===== src/rtl/serial_add_ctrl_pkg.sv =====
// rtl/serial_add_ctrl_pkg.sv - shared state encoding for the bit-serial adder controller
package serial_add_ctrl_pkg;

  // Encoding 2'd3 is unused and is steered back to IDLE by the controller.
  typedef enum logic [1:0] {
    ST_IDLE = 2'd0,
    ST_RUN  = 2'd1,
    ST_DONE = 2'd2
  } state_e;

endpackage


===== src/rtl/fa_cell.sv =====
// rtl/fa_cell.sv - full-adder cell built from two half adders and an OR of their carries
module fa_cell (
  input  logic a,
  input  logic b,
  input  logic cin,
  output logic s,
  output logic cout
);

  logic s0, c0, c1;

  half_adder u_ha0 (.a(a),  .b(b),   .s(s0), .c(c0));
  half_adder u_ha1 (.a(s0), .b(cin), .s(s),  .c(c1));

  assign cout = c0 | c1;

endmodule


===== src/rtl/half_adder.sv =====
// rtl/half_adder.sv - combinational half adder primitive
module half_adder (
  input  logic a,
  input  logic b,
  output logic s,
  output logic c
);

  assign s = a ^ b;
  assign c = a & b;

endmodule


===== src/rtl/serial_add_ctrl.sv =====
// rtl/serial_add_ctrl.sv - bit-serial WIDTH-bit adder, one bit per clock, LSB first
module serial_add_ctrl
  import serial_add_ctrl_pkg::*;
#(
  parameter int WIDTH = 8
) (
  input  logic             clk,
  input  logic             rst,
  input  logic             start,
  input  logic [WIDTH-1:0] a,
  input  logic [WIDTH-1:0] b,
  output logic             busy,
  output logic             done,
  output logic [WIDTH-1:0] sum,
  output logic             cout
);

  localparam int CNT_W = $clog2(WIDTH + 1);

  state_e             state_q, state_d;
  logic [WIDTH-1:0]   a_sh_q, a_sh_d;
  logic [WIDTH-1:0]   b_sh_q, b_sh_d;
  logic [WIDTH-1:0]   sum_q, sum_d;
  logic               carry_q, carry_d;
  logic               cout_q, cout_d;
  logic [CNT_W-1:0]   cnt_q, cnt_d;
  logic               fa_s, fa_c;
  logic               last_bit;

  fa_cell u_fa (
    .a    (a_sh_q[0]),
    .b    (b_sh_q[0]),
    .cin  (carry_q),
    .s    (fa_s),
    .cout (fa_c)
  );

  assign last_bit = (cnt_q == CNT_W'(WIDTH - 1));

  always_ff @(posedge clk) begin
    if (rst) begin
      state_q <= ST_IDLE;
      a_sh_q  <= '0;
      b_sh_q  <= '0;
      sum_q   <= '0;
      carry_q <= 1'b0;
      cout_q  <= 1'b0;
      cnt_q   <= '0;
    end else begin
      state_q <= state_d;
      a_sh_q  <= a_sh_d;
      b_sh_q  <= b_sh_d;
      sum_q   <= sum_d;
      carry_q <= carry_d;
      cout_q  <= cout_d;
      cnt_q   <= cnt_d;
    end
  end

  always_comb begin
    state_d = ST_IDLE;
    case (state_q)
      ST_IDLE: state_d = start ? ST_RUN : ST_IDLE;
      ST_RUN:  state_d = last_bit ? ST_DONE : ST_RUN;
      ST_DONE: state_d = ST_IDLE;
      default: state_d = ST_IDLE;
    endcase
  end

  // Sum bits enter at the MSB so that after WIDTH shifts bit 0 lands at sum[0].
  always_comb begin
    a_sh_d  = a_sh_q;
    b_sh_d  = b_sh_q;
    sum_d   = sum_q;
    carry_d = carry_q;
    cout_d  = cout_q;
    cnt_d   = cnt_q;
    case (state_q)
      ST_IDLE: begin
        if (start) begin
          a_sh_d  = a;
          b_sh_d  = b;
          sum_d   = '0;
          carry_d = 1'b0;
          cnt_d   = '0;
        end
      end
      ST_RUN: begin
        a_sh_d  = a_sh_q >> 1;
        b_sh_d  = b_sh_q >> 1;
        sum_d   = {fa_s, sum_q[WIDTH-1:1]};
        carry_d = fa_c;
        cnt_d   = cnt_q + CNT_W'(1);
        if (last_bit) cout_d = fa_c;
      end
      default: ;
    endcase
  end

  always_comb begin
    busy = 1'b0;
    done = 1'b0;
    case (state_q)
      ST_RUN:  busy = 1'b1;
      ST_DONE: begin
        busy = 1'b1;
        done = 1'b1;
      end
      default: ;
    endcase
  end

  assign sum  = sum_q;
  assign cout = cout_q;

endmodule


===== config.mk =====
export PLATFORM = asap7
export DESIGN_NAME = serial_add_ctrl
export DESIGN_NICKNAME = d
export VERILOG_FILES = /design/src/rtl/serial_add_ctrl_pkg.sv /design/src/rtl/fa_cell.sv /design/src/rtl/half_adder.sv /design/src/rtl/serial_add_ctrl.sv
export SDC_FILE = /design/constraint.sdc
export NUM_CORES = 1
export LEC_CHECK = 0
export ABC_AREA = 0
export BUFFER_PORTS_ARGS = -buffer_cell BUFx2_ASAP7_75t_R
export CAP_MARGIN = 10
export CORE_ASPECT_RATIO = 1.25
export CORE_MARGIN = 1
export CORE_UTILIZATION = 51
export CORNER = WC
export DETAILED_ROUTE_END_ITERATION = 8
export PLACE_DENSITY = 0.82
export SYNTH_ARGS = -nofsm -noshare
export SYNTH_HDL_FRONTEND = slang
export SYNTH_SLANG_ARGS = --single-unit

===== constraint.sdc =====
# times in ps, capacitances in fF
create_clock -name clk -period 540 [get_ports clk]
set_clock_uncertainty 5 [all_clocks]
set_input_delay 81 -clock clk [delete_from_list [all_inputs] [get_ports clk]]
set_output_delay 81 -clock clk [all_outputs]
set_load 5 [all_outputs]

==> Yosys cells after proc, flatten, opt, wreduce, memory -nomap -nowiden <==
Cells that the tools add are included.
{ "word_totals": {"ff_bits": 32, "inputBits": 19, "out_inout_bits": 11, "wordCells": 37} }
{ "op_classes": {"add_sub_neg": 1, "eq_ne": 4, "n_mux": 15, "bitwise_logic": 5, "reduce_logical": 5} }
{ "ops": {"columns": ["cell", "n"], "rows": [
  ["8-bit one-hot mux with 2 select lines", 3],
  ["8-bit two-way mux", 3],
  ["4-bit one-hot mux with 2 select lines", 1],
  ["4-bit by 1-bit adder with 4-bit output (second input constant)", 1],
  ["4-bit by 3-bit equality test with 1-bit output (second input constant)", 1],
  ["1-bit two-way mux", 4],
  ["4-bit two-way mux", 1],
  ["2-bit one-hot mux with 2 select lines", 1],
  ["2-bit AND reduction", 2],
  ["1-bit bitwise AND", 2],
  ["2-bit by 1-bit equality test with 1-bit output (second input constant)", 1],
  ["2-bit equality test (second input constant)", 1],
  ["2-bit zero test", 1],
  ["2-bit two-way mux", 1],
  ["2-bit inequality test (second input constant)", 1],
  ["1-bit one-hot mux with 2 select lines", 1],
  ["2-bit nonzero test", 1],
  ["2-bit OR reduction", 1],
  ["1-bit bitwise XOR", 2],
  ["1-bit OR", 1]
]} }

==> Depth between registers and ports, before layout <==
Gate-level depths: netlist of the first run.
{ "depth": {"word_depth": 4, "ltp_mapped": 7} }

==> By module <==
Synthesis of the first run repeated with hierarchy kept, for this count alone.
{ "hier_totals": {"hier_cells": 167, "area_unflattened_um2": 23.182} }
{ "by_module_without_submodules": {"columns": ["module", "instances", "cells_per_inst", "area_per_inst_um2"], "rows": [
  ["serial_add_ctrl", 1, 162, 22.482],
  ["half_adder", 2, 2, 0.262],
  ["fa_cell", 1, 1, 0.175]
]} }

==> Least setup slack after synthesis of the first run <==
OpenSTA, ideal clock, no wires.
{ "synth_path": {"path_kind": "flip-flop to flip-flop", "startpoint": "register cnt_q[0]", "endpoint": "register cout_q, in the netlist cout", "arrival_ps": 318.7, "setup_slack_ps": 189.4, "path_stages_with_launch": 6, "n_path_buf": 1, "cell_sequence": "DFFHQNx1 -> OR3x1 -> OR4x1 -> NAND2x1 -> OA211x2 -> BUFx6f"} }
{ "synth_via": {"elab_chain_len": 2} }
{ "synth_lines": {"columns": ["item", "line_no", "source"], "rows": [
  ["start: declaration", "serial_add_ctrl.sv:26", "logic [CNT_W-1:0] cnt_q, cnt_d;"],
  ["start signal: assignment", "serial_add_ctrl.sv:56", "cnt_q <= cnt_d;"],
  ["4-bit by 3-bit equality test with 1-bit output", "serial_add_ctrl.sv:38", "assign last_bit = (cnt_q == CNT_W'(WIDTH - 1));"],
  ["2-bit AND reduction (no line)", null, null],
  ["end signal: assignment", "serial_add_ctrl.sv:55", "cout_q <= cout_d;"],
  ["end: declaration", "serial_add_ctrl.sv:25", "logic cout_q, cout_d;"]
]} }
No other way between the ends.
A chain may end at the register's enable or synchronous reset.

==> Final worst setup path of the first run <==
{ "layout_path": {"startpoint": "register state_q[0]", "endpoint": "output busy"} }
{ "layout_via": {"elab_chain_len": 3, "elab_cells_between_ends": 4, "classes_between": "eq/ne (2); mux (1); reduce/logical (1)"} }
{ "layout_lines": {"columns": ["item", "line_no", "source"], "rows": [
  ["start: declaration", "serial_add_ctrl.sv:20", "state_e state_q, state_d;"],
  ["start signal: assignment", "serial_add_ctrl.sv:50", "state_q <= state_d;"],
  ["2-bit equality test / 2-bit by 1-bit equality test with 1-bit output (equally long branches)", "serial_add_ctrl.sv:103", "case (state_q)"],
  ["2-bit OR reduction (no line) (*)", null, null],
  ["1-bit two-way mux (*)", "serial_add_ctrl.sv:103", null],
  ["end: declaration", "serial_add_ctrl.sv:12", "output logic busy,"]
]} }
Every way passes the cells marked *; elsewhere a longest branch is shown, timed or not.

==> metrics.md, run 1 <==
| Metric | Value |
|---|---|
| Status | `finished clean` |
| CTS Hold Buffers Added | `0` |
| Worst hold path class | `in2reg` |
| Synth-to-layout area growth | `13.4%` |
| Share of cells above drive strength 1 | `37.5%` |
| Crit end category | `output pin` |
| PortBufs | `29` |
| Crit path time final | `466 ps` |
| Worst Max-Slew Pin Slew | `152 ps` |
| Mapped Area | `22.9 um^2` |
| Routed WL per cell | `1.57 um` |
| Hold Startpoint | `a[0]` |
| Syn Area/Cell | `0.136 um^2` |
| Relative slew margins | `52.4%` |
| DIE AREA | `75.9 um^2` |
| PD cells | `4240 mW/mm^2` |
| Area of the multi-input gates | `10.8 um^2` |
| Via count | `1522` |
| Crit path launch type | `register` |
| Clock sink count | `32` |
| M2 wire length | `148 um` |
| 1st-iter DRT viols | `25` |
| FF+latch area | `9.33 um^2` |
| M4 wire len | `25 um` |
| Worst hold slack | `38.0 ps` |
| Max clock buf depth | `2` |
| Delay-heaviest family, CP | `flip-flops` |
| Post-CTS Setup Bufs | `0` |
| Reg clk slew, reported paths | `48 ps` |
| CTS tree | `built` |
| Number of global-route vias before repair | `1481` |
| Leakage | `286 nW` |
| Post-route ant nets | `0` |
| FP Rows | `27` |
| Layout Nets | `212` |
| Arr. time, crit path | `380 ps` |
| Worst stage delay on the critical path | `128 ps` |
| Setup-failing EPs final | `0` |
| Filler cell count | `241` |
| Required time of the critical path | `454 ps` |
| First-pass GRT wire length | `645 um` |
| RSZ-0062 raised after global routing | `no` |
| Largest net degree at the start of global routing | `22` |
| Synth Warn # | `1` |
| Yosys cell types | `29` |
| Sequential fraction of the synthesis area | `40.7%` |
| Combinational power share | `15.4%` |
| All-Layer GR Usage | `6.61%` |
| Starting Density | `52.9%` |
| Die W | `7.99 um` |
| Routed wire length | `385 um` |
| I/O Pins | `30` |
| RD Place Congestion | `0.495` |
| H-tree depth | `2` |
| Post-detail-place hpwl | `277 um` |
| Die Height | `9.49 um` |
| Worst path cell trace | `BUFx2 > XOR2x2 > BUFx2` |
| CP bufs+invs | `2` |
| Syn Inst Count | `169` |
| FF-to-FF Start | `state_q[0]$_SDFF_PP0_` |
| CTS buffer count | `5` |
| Peak supply drop | `1100 uV` |
| FMAX | `2150 MHz` |
| Syn nets | `189` |
| Gr ovfl total | `0` |
| Pins Over Slew Limit | `0` |
| CTS Root Buffer Type | `BUFx2` |
| Max Cap Viol | `0` |
| # DRC | `0` |
| Pint | `0.0000809 W` |
| Share of power burned in registers | `55.0%` |
| Core Area | `43.3 um^2` |
| Resize count post-CTS | `0` |
| Crit-path slowest cell | `DFFHQNx1` |
| Routed wl M3 | `202 um` |
| Post-synthesis register bit count | `32` |
| Worst-path maximum fanout | `9` |
| Most common cell on crit path | `BUFx2` |
| Clock latency on the worst-skew pair | `76 ps` |
| Hold Violations, Final | `0` |
| Setup TNS | `0 ps` |
| WS Path Type | `reg2out` |
| Switching share of total power | `26.3%` |
| N_diodes | `0` |
| Commonest non-fill, non-tap cells in the layout | `BUFx2 (38), DFFHQNx1 (32), INVx1 (26)` |
| DRT Pass-1 Iters | `3` |
| P_sw | `0.0000290 W` |
| Most common cell after layout, fill and taps aside | `BUFx2` |
| Clock power frac | `29.6%` |
| Vias per cell | `6.19` |
| Setup crit start | `state_q[0]$_SDFF_PP0_` |
| Period Utilization, post-route | `86.3%` |
-- flip-flops by register name (all words and copies together), names as in the netlist --
register / cells
a_sh_q: 8
state_q: 2
cnt_q: 4
b_sh_q: 8
cout: 1
carry_q: 1
sum: 8
-- worst reg2reg max path, delay by kind of cell (launching register included) --
family,cells,stage delay [ps]
buffers and inverters,2,90
and+or+nand+nor,1,59
DFF,1,128
AOI/OAI and AO/OA,2,74
-- layer usage --
layer / track usage [%] / vias up / part of all wire, %
M7: 0 / - / 0
M6: 0 / 0 / 0
M5: 2.01 / 0 / 2.3
M4: 2.76 / 15 / 6.5
M3: 14.1 / 57 / 52
M2: 13.2 / 825 / 38
M1: - / 625 / -
-- final cells by class --
type,instances,share of cell area [%]
flip-flops and latches,32,35.9
inverters,28,4.88
multi-input cells,93,41.7
repair buffers,32,8.98
well taps,54,6.06
clock buffers,7,2.47
-- logic make-up after synthesis --
| kind of cell | after synthesis | synth area share [%] |
|---|---|---|
| buf+inv | 44 | 12.0 |
| compound gates | 51 | 29.5 |
| fa+ha+maj | 1 | 0.891 |
| xor+xnor | 1 | 0.700 |
| simple gates | 40 | 16.2 |
| flops | 32 | 40.7 |
-- per-stage QoR --
| step | total power, W | utilization [%] | area (um^2) | cells | setup slack, ps |
|---|---|---|---|---|---|
| after floorplan | 0.0000775 | - | 22.9 | 169 | 189 |
| after global placement | 0.0000795 | 58.5 | 25.3 | 239 | 172 |
| after detailed placement | 0.0000798 | 58.5 | 25.3 | 239 | 164 |
| after CTS | 0.000110 | 60.0 | 26.0 | 246 | 75.8 |
| after global routing | 0.000113 | 60.0 | 26.0 | 246 | 62.1 |
| final | 0.000110 | 60.0 | 26.0 | 246 | 74.0 |
-- worst paths after layout --
path	cells past startpoint	slack [ps]	to
setup / recovery	3	74	busy
hold / removal	3	38	a_sh_q[0]$_SDFFE_PP0P_
setup reg to reg	5	161	a_sh_q[5]$_SDFFE_PP0P_
hold reg to reg	1	82	a_sh_q[2]$_SDFFE_PP0P_
-- power by group through the flow --
stage               combinational, W  sequential, W   clock, W
floorplan                  0.0000152      0.0000623          0
global placement           0.0000166      0.0000628          0
detailed placement         0.0000169      0.0000629          0
CTS                        0.0000170      0.0000606  0.0000327
global route               0.0000178      0.0000608  0.0000347
finish                     0.0000170      0.0000606  0.0000326
-- synth_stat cells --
| library cell | instances | area, um^2 |
|---|---|---|
| AND2x2 | 11 | 0.962 |
| AND3x1 | 3 | 0.262 |
| AO21x1 | 4 | 0.350 |
| AO221x1 | 4 | 0.583 |
| AO32x1 | 9 | 1.05 |
| AOI211x1 | 1 | 0.175 |
| AOI21x1 | 1 | 0.117 |
| AOI221x1 | 9 | 1.84 |
| BUFx2 | 9 | 0.656 |
| BUFx3 | 3 | 0.262 |
| BUFx4f | 1 | 0.117 |
| BUFx6f | 3 | 0.437 |
| DFFHQNx1 | 32 | 9.33 |
| FAx1 | 1 | 0.204 |
| INVx1 | 26 | 1.14 |
| INVx2 | 1 | 0.0583 |
| INVx3 | 1 | 0.0729 |
| NAND2x1 | 12 | 1.05 |
| NAND2x2 | 1 | 0.146 |
| NOR2x1 | 4 | 0.350 |
| NOR3x1 | 1 | 0.160 |
| OA211x2 | 4 | 0.467 |
| OA21x2 | 13 | 1.33 |
| OAI21x1 | 1 | 0.117 |
| OAI22x1 | 5 | 0.729 |
| OR3x1 | 4 | 0.350 |
| OR3x4 | 1 | 0.131 |
| OR4x1 | 3 | 0.306 |
| XOR2x2 | 1 | 0.160 |
(Power assumes the default switching activity.)
==> run 2: changes to the inputs <==
Settings changed: CORE_ASPECT_RATIO 1.25 to unset.
==> metrics.md, run 2 (synthesis results as in run 1) <==
| Metric | Value |
|---|---|
| Clock latency on the worst-skew pair | `76 ps (about the same)` |
| Setup-failing EPs final | `0 (unchanged)` |
| CTS tree | `built` |
| Commonest non-fill, non-tap cells in the layout | `BUFx2 (37), DFFHQNx1 (32), INVx1 (26)` |
| Starting Density | `53.2% (+0.32 points)` |
| Reg clk slew, reported paths | `48 ps (about the same)` |
| Pins Over Slew Limit | `0 (unchanged)` |
| Pre-CTS WS | `154 ps (-10.1 ps)` |
| CTS buffer count | `5 (unchanged)` |
| CP bufs+invs | `2 (unchanged)` |
| I/O Pins | `30 (unchanged)` |
| Crit end category | `output pin` |
| Worst hold path class | `in2reg` |
| RSZ-0062 raised after global routing | `no` |
| PortBufs | `29 (unchanged)` |
| DRT Pass-1 Iters | `3 (unchanged)` |
| DP Area | `25.2 um^2 (-0.69%)` |
| Largest net degree at the start of global routing | `22 (unchanged)` |
| Crit path launch type | `register` |
| 1st-iter DRT viols | `58 (+130%)` |
| H-tree depth | `2 (unchanged)` |
| All-Layer GR Usage | `6.58% (-0.032 points)` |
| Share of cells above drive strength 1 | `37.8% (+0.32 points)` |
| FF-to-FF Start | `state_q[1]$_SDFF_PP0_` |
| Routed WL per cell | `1.59 um (+1.3%)` |
| Die Height | `8.70 um (-8.3%)` |
| PD cells | `4240 mW/mm^2 (about the same)` |
| Hold Startpoint | `b[6]` |
| Required time of the critical path | `454 ps (about the same)` |
| Gr ovfl total | `0 (unchanged)` |
| Arr. time, crit path | `385 ps (+5 ps)` |
| Hold Violations, Final | `0 (unchanged)` |
| FP Rows | `24 (-11%)` |
| Worst path cell trace | `BUFx2 > XOR2x2 > BUFx2` |
| Status | `finished clean` |
| DIE AREA | `75.7 um^2 (-0.24%)` |
| CTS Root Buffer Type | `BUFx2` |
| Post-route ant nets | `0 (unchanged)` |
| Most common cell after layout, fill and taps aside | `BUFx2` |
| Period Utilization, post-route | `87.1% (+0.85 points)` |
| Setup TNS | `0 ps (unchanged)` |
| Post-CTS Setup Bufs | `0 (unchanged)` |
| Clock sink count | `32 (unchanged)` |
| CTS Hold Buffers Added | `0 (unchanged)` |
| Final worst slack | `69.4 ps (-4.58 ps)` |
| First-pass GRT wire length | `635 um (-1.6%)` |
| Via count | `1531 (+0.59%)` |
| Core Area | `43.0 um^2 (-0.61%)` |
| Worst-path maximum fanout | `10 (+1)` |
| Post-route cell area | `25.8 um^2 (-0.56%)` |
| Peak supply drop | `1070 uV (-3.4%)` |
| RD Place Congestion | `0.474 (-4.2%)` |
| Most common cell on crit path | `BUFx2` |
| Relative slew margins | `52.4% (about the same)` |
| Worst hold slack | `37.3 ps (-0.670 ps)` |
| Max Cap Viol | `0 (unchanged)` |
| WS Path Type | `reg2out` |
| Vias per cell | `6.35 (+2.7%)` |
| Max clock buf depth | `2 (unchanged)` |
| Die W | `8.70 um (+8.8%)` |
| # DRC | `0 (unchanged)` |
| Post-detail-place hpwl | `283 um (+2.1%)` |
| Setup crit start | `state_q[0]$_SDFF_PP0_` |
| Crit path time final | `471 ps (+4.58 ps)` |
| Routed wire length | `382 um (-0.78%)` |
| Filler cell count | `224 (-7.1%)` |
| Layout Nets | `212 (unchanged)` |
| Crit path depth | `3 (unchanged)` |
| Number of global-route vias before repair | `1487 (+0.41%)` |
| N_diodes | `0 (unchanged)` |
| Delay-heaviest family, CP | `flip-flops` |
| Worst stage delay on the critical path | `136 ps (+8 ps)` |
| Resize count post-CTS | `0 (unchanged)` |
| Synth-to-layout area growth | `12.8%` |
| Worst Max-Slew Pin Slew | `152 ps (-0.0869 ps)` |
| Leakage | `286 nW (-0.12%)` |
| Crit-path slowest cell | `DFFHQNx1` |
| Worst R2R Path Depth | `4 (-1)` |
| FMAX | `2130 MHz (-0.97%)` |
| Hold path depth | `3 (unchanged)` |
==> run 2: layer usage <==
metal  up-vias  global-route usage (%)  wire (um)
M7           -                       0          0
M6           0                       0          0
M5           0                    3.79         26
M4          33                    2.27         25
M3          76                    13.0        192
M2         796                    13.1        138
M1         626                       -          -
==> run 2: final timing paths <==
kind | endpoint | slack (ps)
max | busy | 69
min | b_sh_q[6]$_SDFFE_PP0P_ | 37
max reg2reg | b_sh_q[4]$_SDFFE_PP0P_ | 142
min reg2reg | a_sh_q[2]$_SDFFE_PP0P_ | 83
==> run 2: layout make-up <==
type	count	area, um^2	share of cell area [%]
sequential	32	9.33	36.1
timing repair buffer	32	2.33	9.03
clock inverter	1	0.0729	0.282
inverter	28	1.27	4.91
multi-input combinational	93	10.8	41.9
tap	48	1.40	5.42
clock buffer	7	0.598	2.31
==> run 2: per-stage QoR <==
step           std cells  total power (W)  util, %
2_1_floorplan        169        0.0000775        -
3_3_place_gp         233        0.0000795     58.5
3_5_place_dp         233        0.0000798     58.5
6_report             241         0.000110     60.0
4_1_cts              241         0.000110     60.0
5_1_grt              241         0.000113     60.0
==> run 2: tightest hold or removal path, cell delays in order <==
cell	delay (ps)
BUFx2	24
NAND2x1	18
AOI221x1	21
==> run 2: power breakdown <==
group	internal (W)	leakage, nW	switching [W]
clock network	0.0000132	9.55	0.0000187
logic	0.00000772	190	0.00000898
registers	0.0000583	86.1	0.00000233
total	0.0000792	286	0.0000300
==> run 3: changes to the inputs <==
Settings changed: MAX_ROUTING_LAYER set to M5, REMOVE_ABC_BUFFERS set to 1.
==> metrics.md, run 3 (synthesis results as in run 1) <==
| Metric | Value |
|---|---|
| Status | `finished clean` |
| Filler cell count | `207 (-7.6%)` |
| Period Utilization, post-route | `85.7% (-1.5 points)` |
| DIE AREA | `75.7 um^2 (unchanged)` |
| CTS buffer count | `5 (unchanged)` |
| PD cells | `4720 mW/mm^2 (+11%)` |
| DRT Pass-1 Iters | `3 (unchanged)` |
| CTS Hold Buffers Added | `0 (unchanged)` |
| Worst stage delay on the critical path | `125 ps (-11 ps)` |
| # DRC | `0 (unchanged)` |
| Pins Over Slew Limit | `0 (unchanged)` |
| Clock latency on the worst-skew pair | `75 ps (about the same)` |
| First-pass GRT wire length | `662 um (+4.3%)` |
| FF+latch area | `9.33 um^2 (unchanged)` |
| Pre-CTS WS | `164 ps (+10.1 ps)` |
| Most common cell after layout, fill and taps aside | `BUFx2` |
| Starting Density | `53.2% (unchanged)` |
| Crit end category | `output pin` |
| RSZ-0062 raised after global routing | `no` |
| Core Area | `43.0 um^2 (unchanged)` |
| Number of global-route vias before repair | `1565 (+5.2%)` |
| RD Place Congestion | `0.585 (+23%)` |
| WS Path Type | `reg2out` |
| Share of cells above drive strength 1 | `37.8% (unchanged)` |
| Routed wire length | `387 um (+1.3%)` |
| PortBufs | `29 (unchanged)` |
| Via count | `1566 (+2.3%)` |
| Most common cell on crit path | `BUFx2` |
| Leakage | `296 nW (+3.6%)` |
| Worst Max-Slew Pin Slew | `150 ps (-1.98 ps)` |
| Post-layout util | `61.0% (+0.95 points)` |
| CTS tree | `built` |
| Clock sink count | `32 (unchanged)` |
| M4 wire len | `25 um (unchanged)` |
| Relative slew margins | `53.0% (+0.62 points)` |
| Gr ovfl total | `0 (unchanged)` |
| Max Cap Viol | `0 (unchanged)` |
| Largest net degree at the start of global routing | `22 (unchanged)` |
| M2 wire length | `170 um (+23%)` |
| Post-CTS Setup Bufs | `0 (unchanged)` |
| N_diodes | `0 (unchanged)` |
| Layout Nets | `213 (+0.47%)` |
| Crit-path slowest cell | `DFFHQNx1` |
| Worst hold path class | `in2reg` |
| Crit path time final | `463 ps (-8.02 ps)` |
| Resize count post-CTS | `0 (unchanged)` |
| Setup TNS | `0 ps (unchanged)` |
| Peak supply drop | `1600 uV (+50%)` |
| Max clock buf depth | `2 (unchanged)` |
| Total power | `0.000124 W (+13%)` |
| Worst path cell trace | `BUFx2 > XOR2x2 > BUFx2` |
| Final std cells w/o fill | `241 (unchanged)` |
| Vias per cell | `6.50 (+2.3%)` |
| Hold Violations, Final | `0 (unchanged)` |
| Worst-path maximum fanout | `11 (+1)` |
| All-Layer GR Usage | `8.71% (+2.1 points)` |
| Crit path launch type | `register` |
| Post-detail-place hpwl | `279 um (-1.6%)` |
| CTS Root Buffer Type | `BUFx2` |
| Post-route ant nets | `0 (unchanged)` |
| Synth-to-layout area growth | `14.6%` |
| Area of the multi-input gates | `10.8 um^2 (unchanged)` |
| H-tree depth | `2 (unchanged)` |
| Reg clk slew, reported paths | `48 ps (about the same)` |
| Setup-failing EPs final | `0 (unchanged)` |
| Required time of the critical path | `454 ps (about the same)` |
| Routed WL per cell | `1.61 um (+1.3%)` |
| 1st-iter DRT viols | `31 (-47%)` |
| Arr. time, crit path | `377 ps (-8 ps)` |
| Placed Cells | `234 (+0.43%)` |
| Routed wl M3 | `181 um (-5.7%)` |
| Commonest non-fill, non-tap cells in the layout | `BUFx2 (38), DFFHQNx1 (32), INVx1 (26)` |
| Die W | `8.70 um (unchanged)` |
| FP Rows | `24 (unchanged)` |
| Die Height | `8.70 um (unchanged)` |
| Final worst slack | `77.5 ps (+8.02 ps)` |
| FMAX | `2160 MHz (+1.7%)` |
| I/O Pins | `30 (unchanged)` |
==> run 3: metal layers <==
metal  global-route usage, %  part of all wire [%]  vias to the layer above
M7                         -                     0                        -
M6                         -                     0                        0
M5                      2.26                   2.6                        0
M4                      2.59                   6.5                       11
M3                      12.4                    47                       82
M2                      15.5                    44                      845
M1                         -                     -                      628
==> run 3: power breakdown <==
part / internal [W] / switching [W] / total (W)
combinational: 0.00000777 / 0.00000904 / 0.0000170
sequential: 0.0000583 / 0.00000221 / 0.0000606
clock: 0.0000280 / 0.0000183 / 0.0000463
total: 0.0000940 / 0.0000296 / 0.000124
==> run 3: area by class of cell <==
cell class / instances / area share, %
inverters: 28 / 4.83
repair buffers: 33 / 9.17
well taps: 48 / 5.33
multi-input cells: 93 / 41.3
flip-flops and latches: 32 / 35.6
clock buffers: 7 / 3.83
==> run 3: stage by stage <==
stage,cell area [um^2],hold WS [ps]
6_report,26.2,37.9
5_1_grt,26.2,31.8
4_1_cts,26.2,36.3
3_5_place_dp,25.2,80.0
3_3_place_gp,25.2,80.5
2_1_floorplan,21.4,67.3
==> run 3: critical path: cells and delay by family (launching register included) <==
family,cells,cell delay [ps]
DFF,1,125
buffers and inverters,2,116
xor gates and xnor gates,1,59
==> run 3: worst paths after layout <==
kind	startpoint	end	slack (ps)	depth (start not counted)
max	state_q[0]$_SDFF_PP0_	busy	77	3
min	b[3]	b_sh_q[3]$_SDFFE_PP0P_	38	3
max reg2reg	state_q[0]$_SDFF_PP0_	cnt_q[1]$_SDFFE_PP0P_	157	4
min reg2reg	a_sh_q[2]$_SDFFE_PP0P_	a_sh_q[2]$_SDFFE_PP0P_	81	1
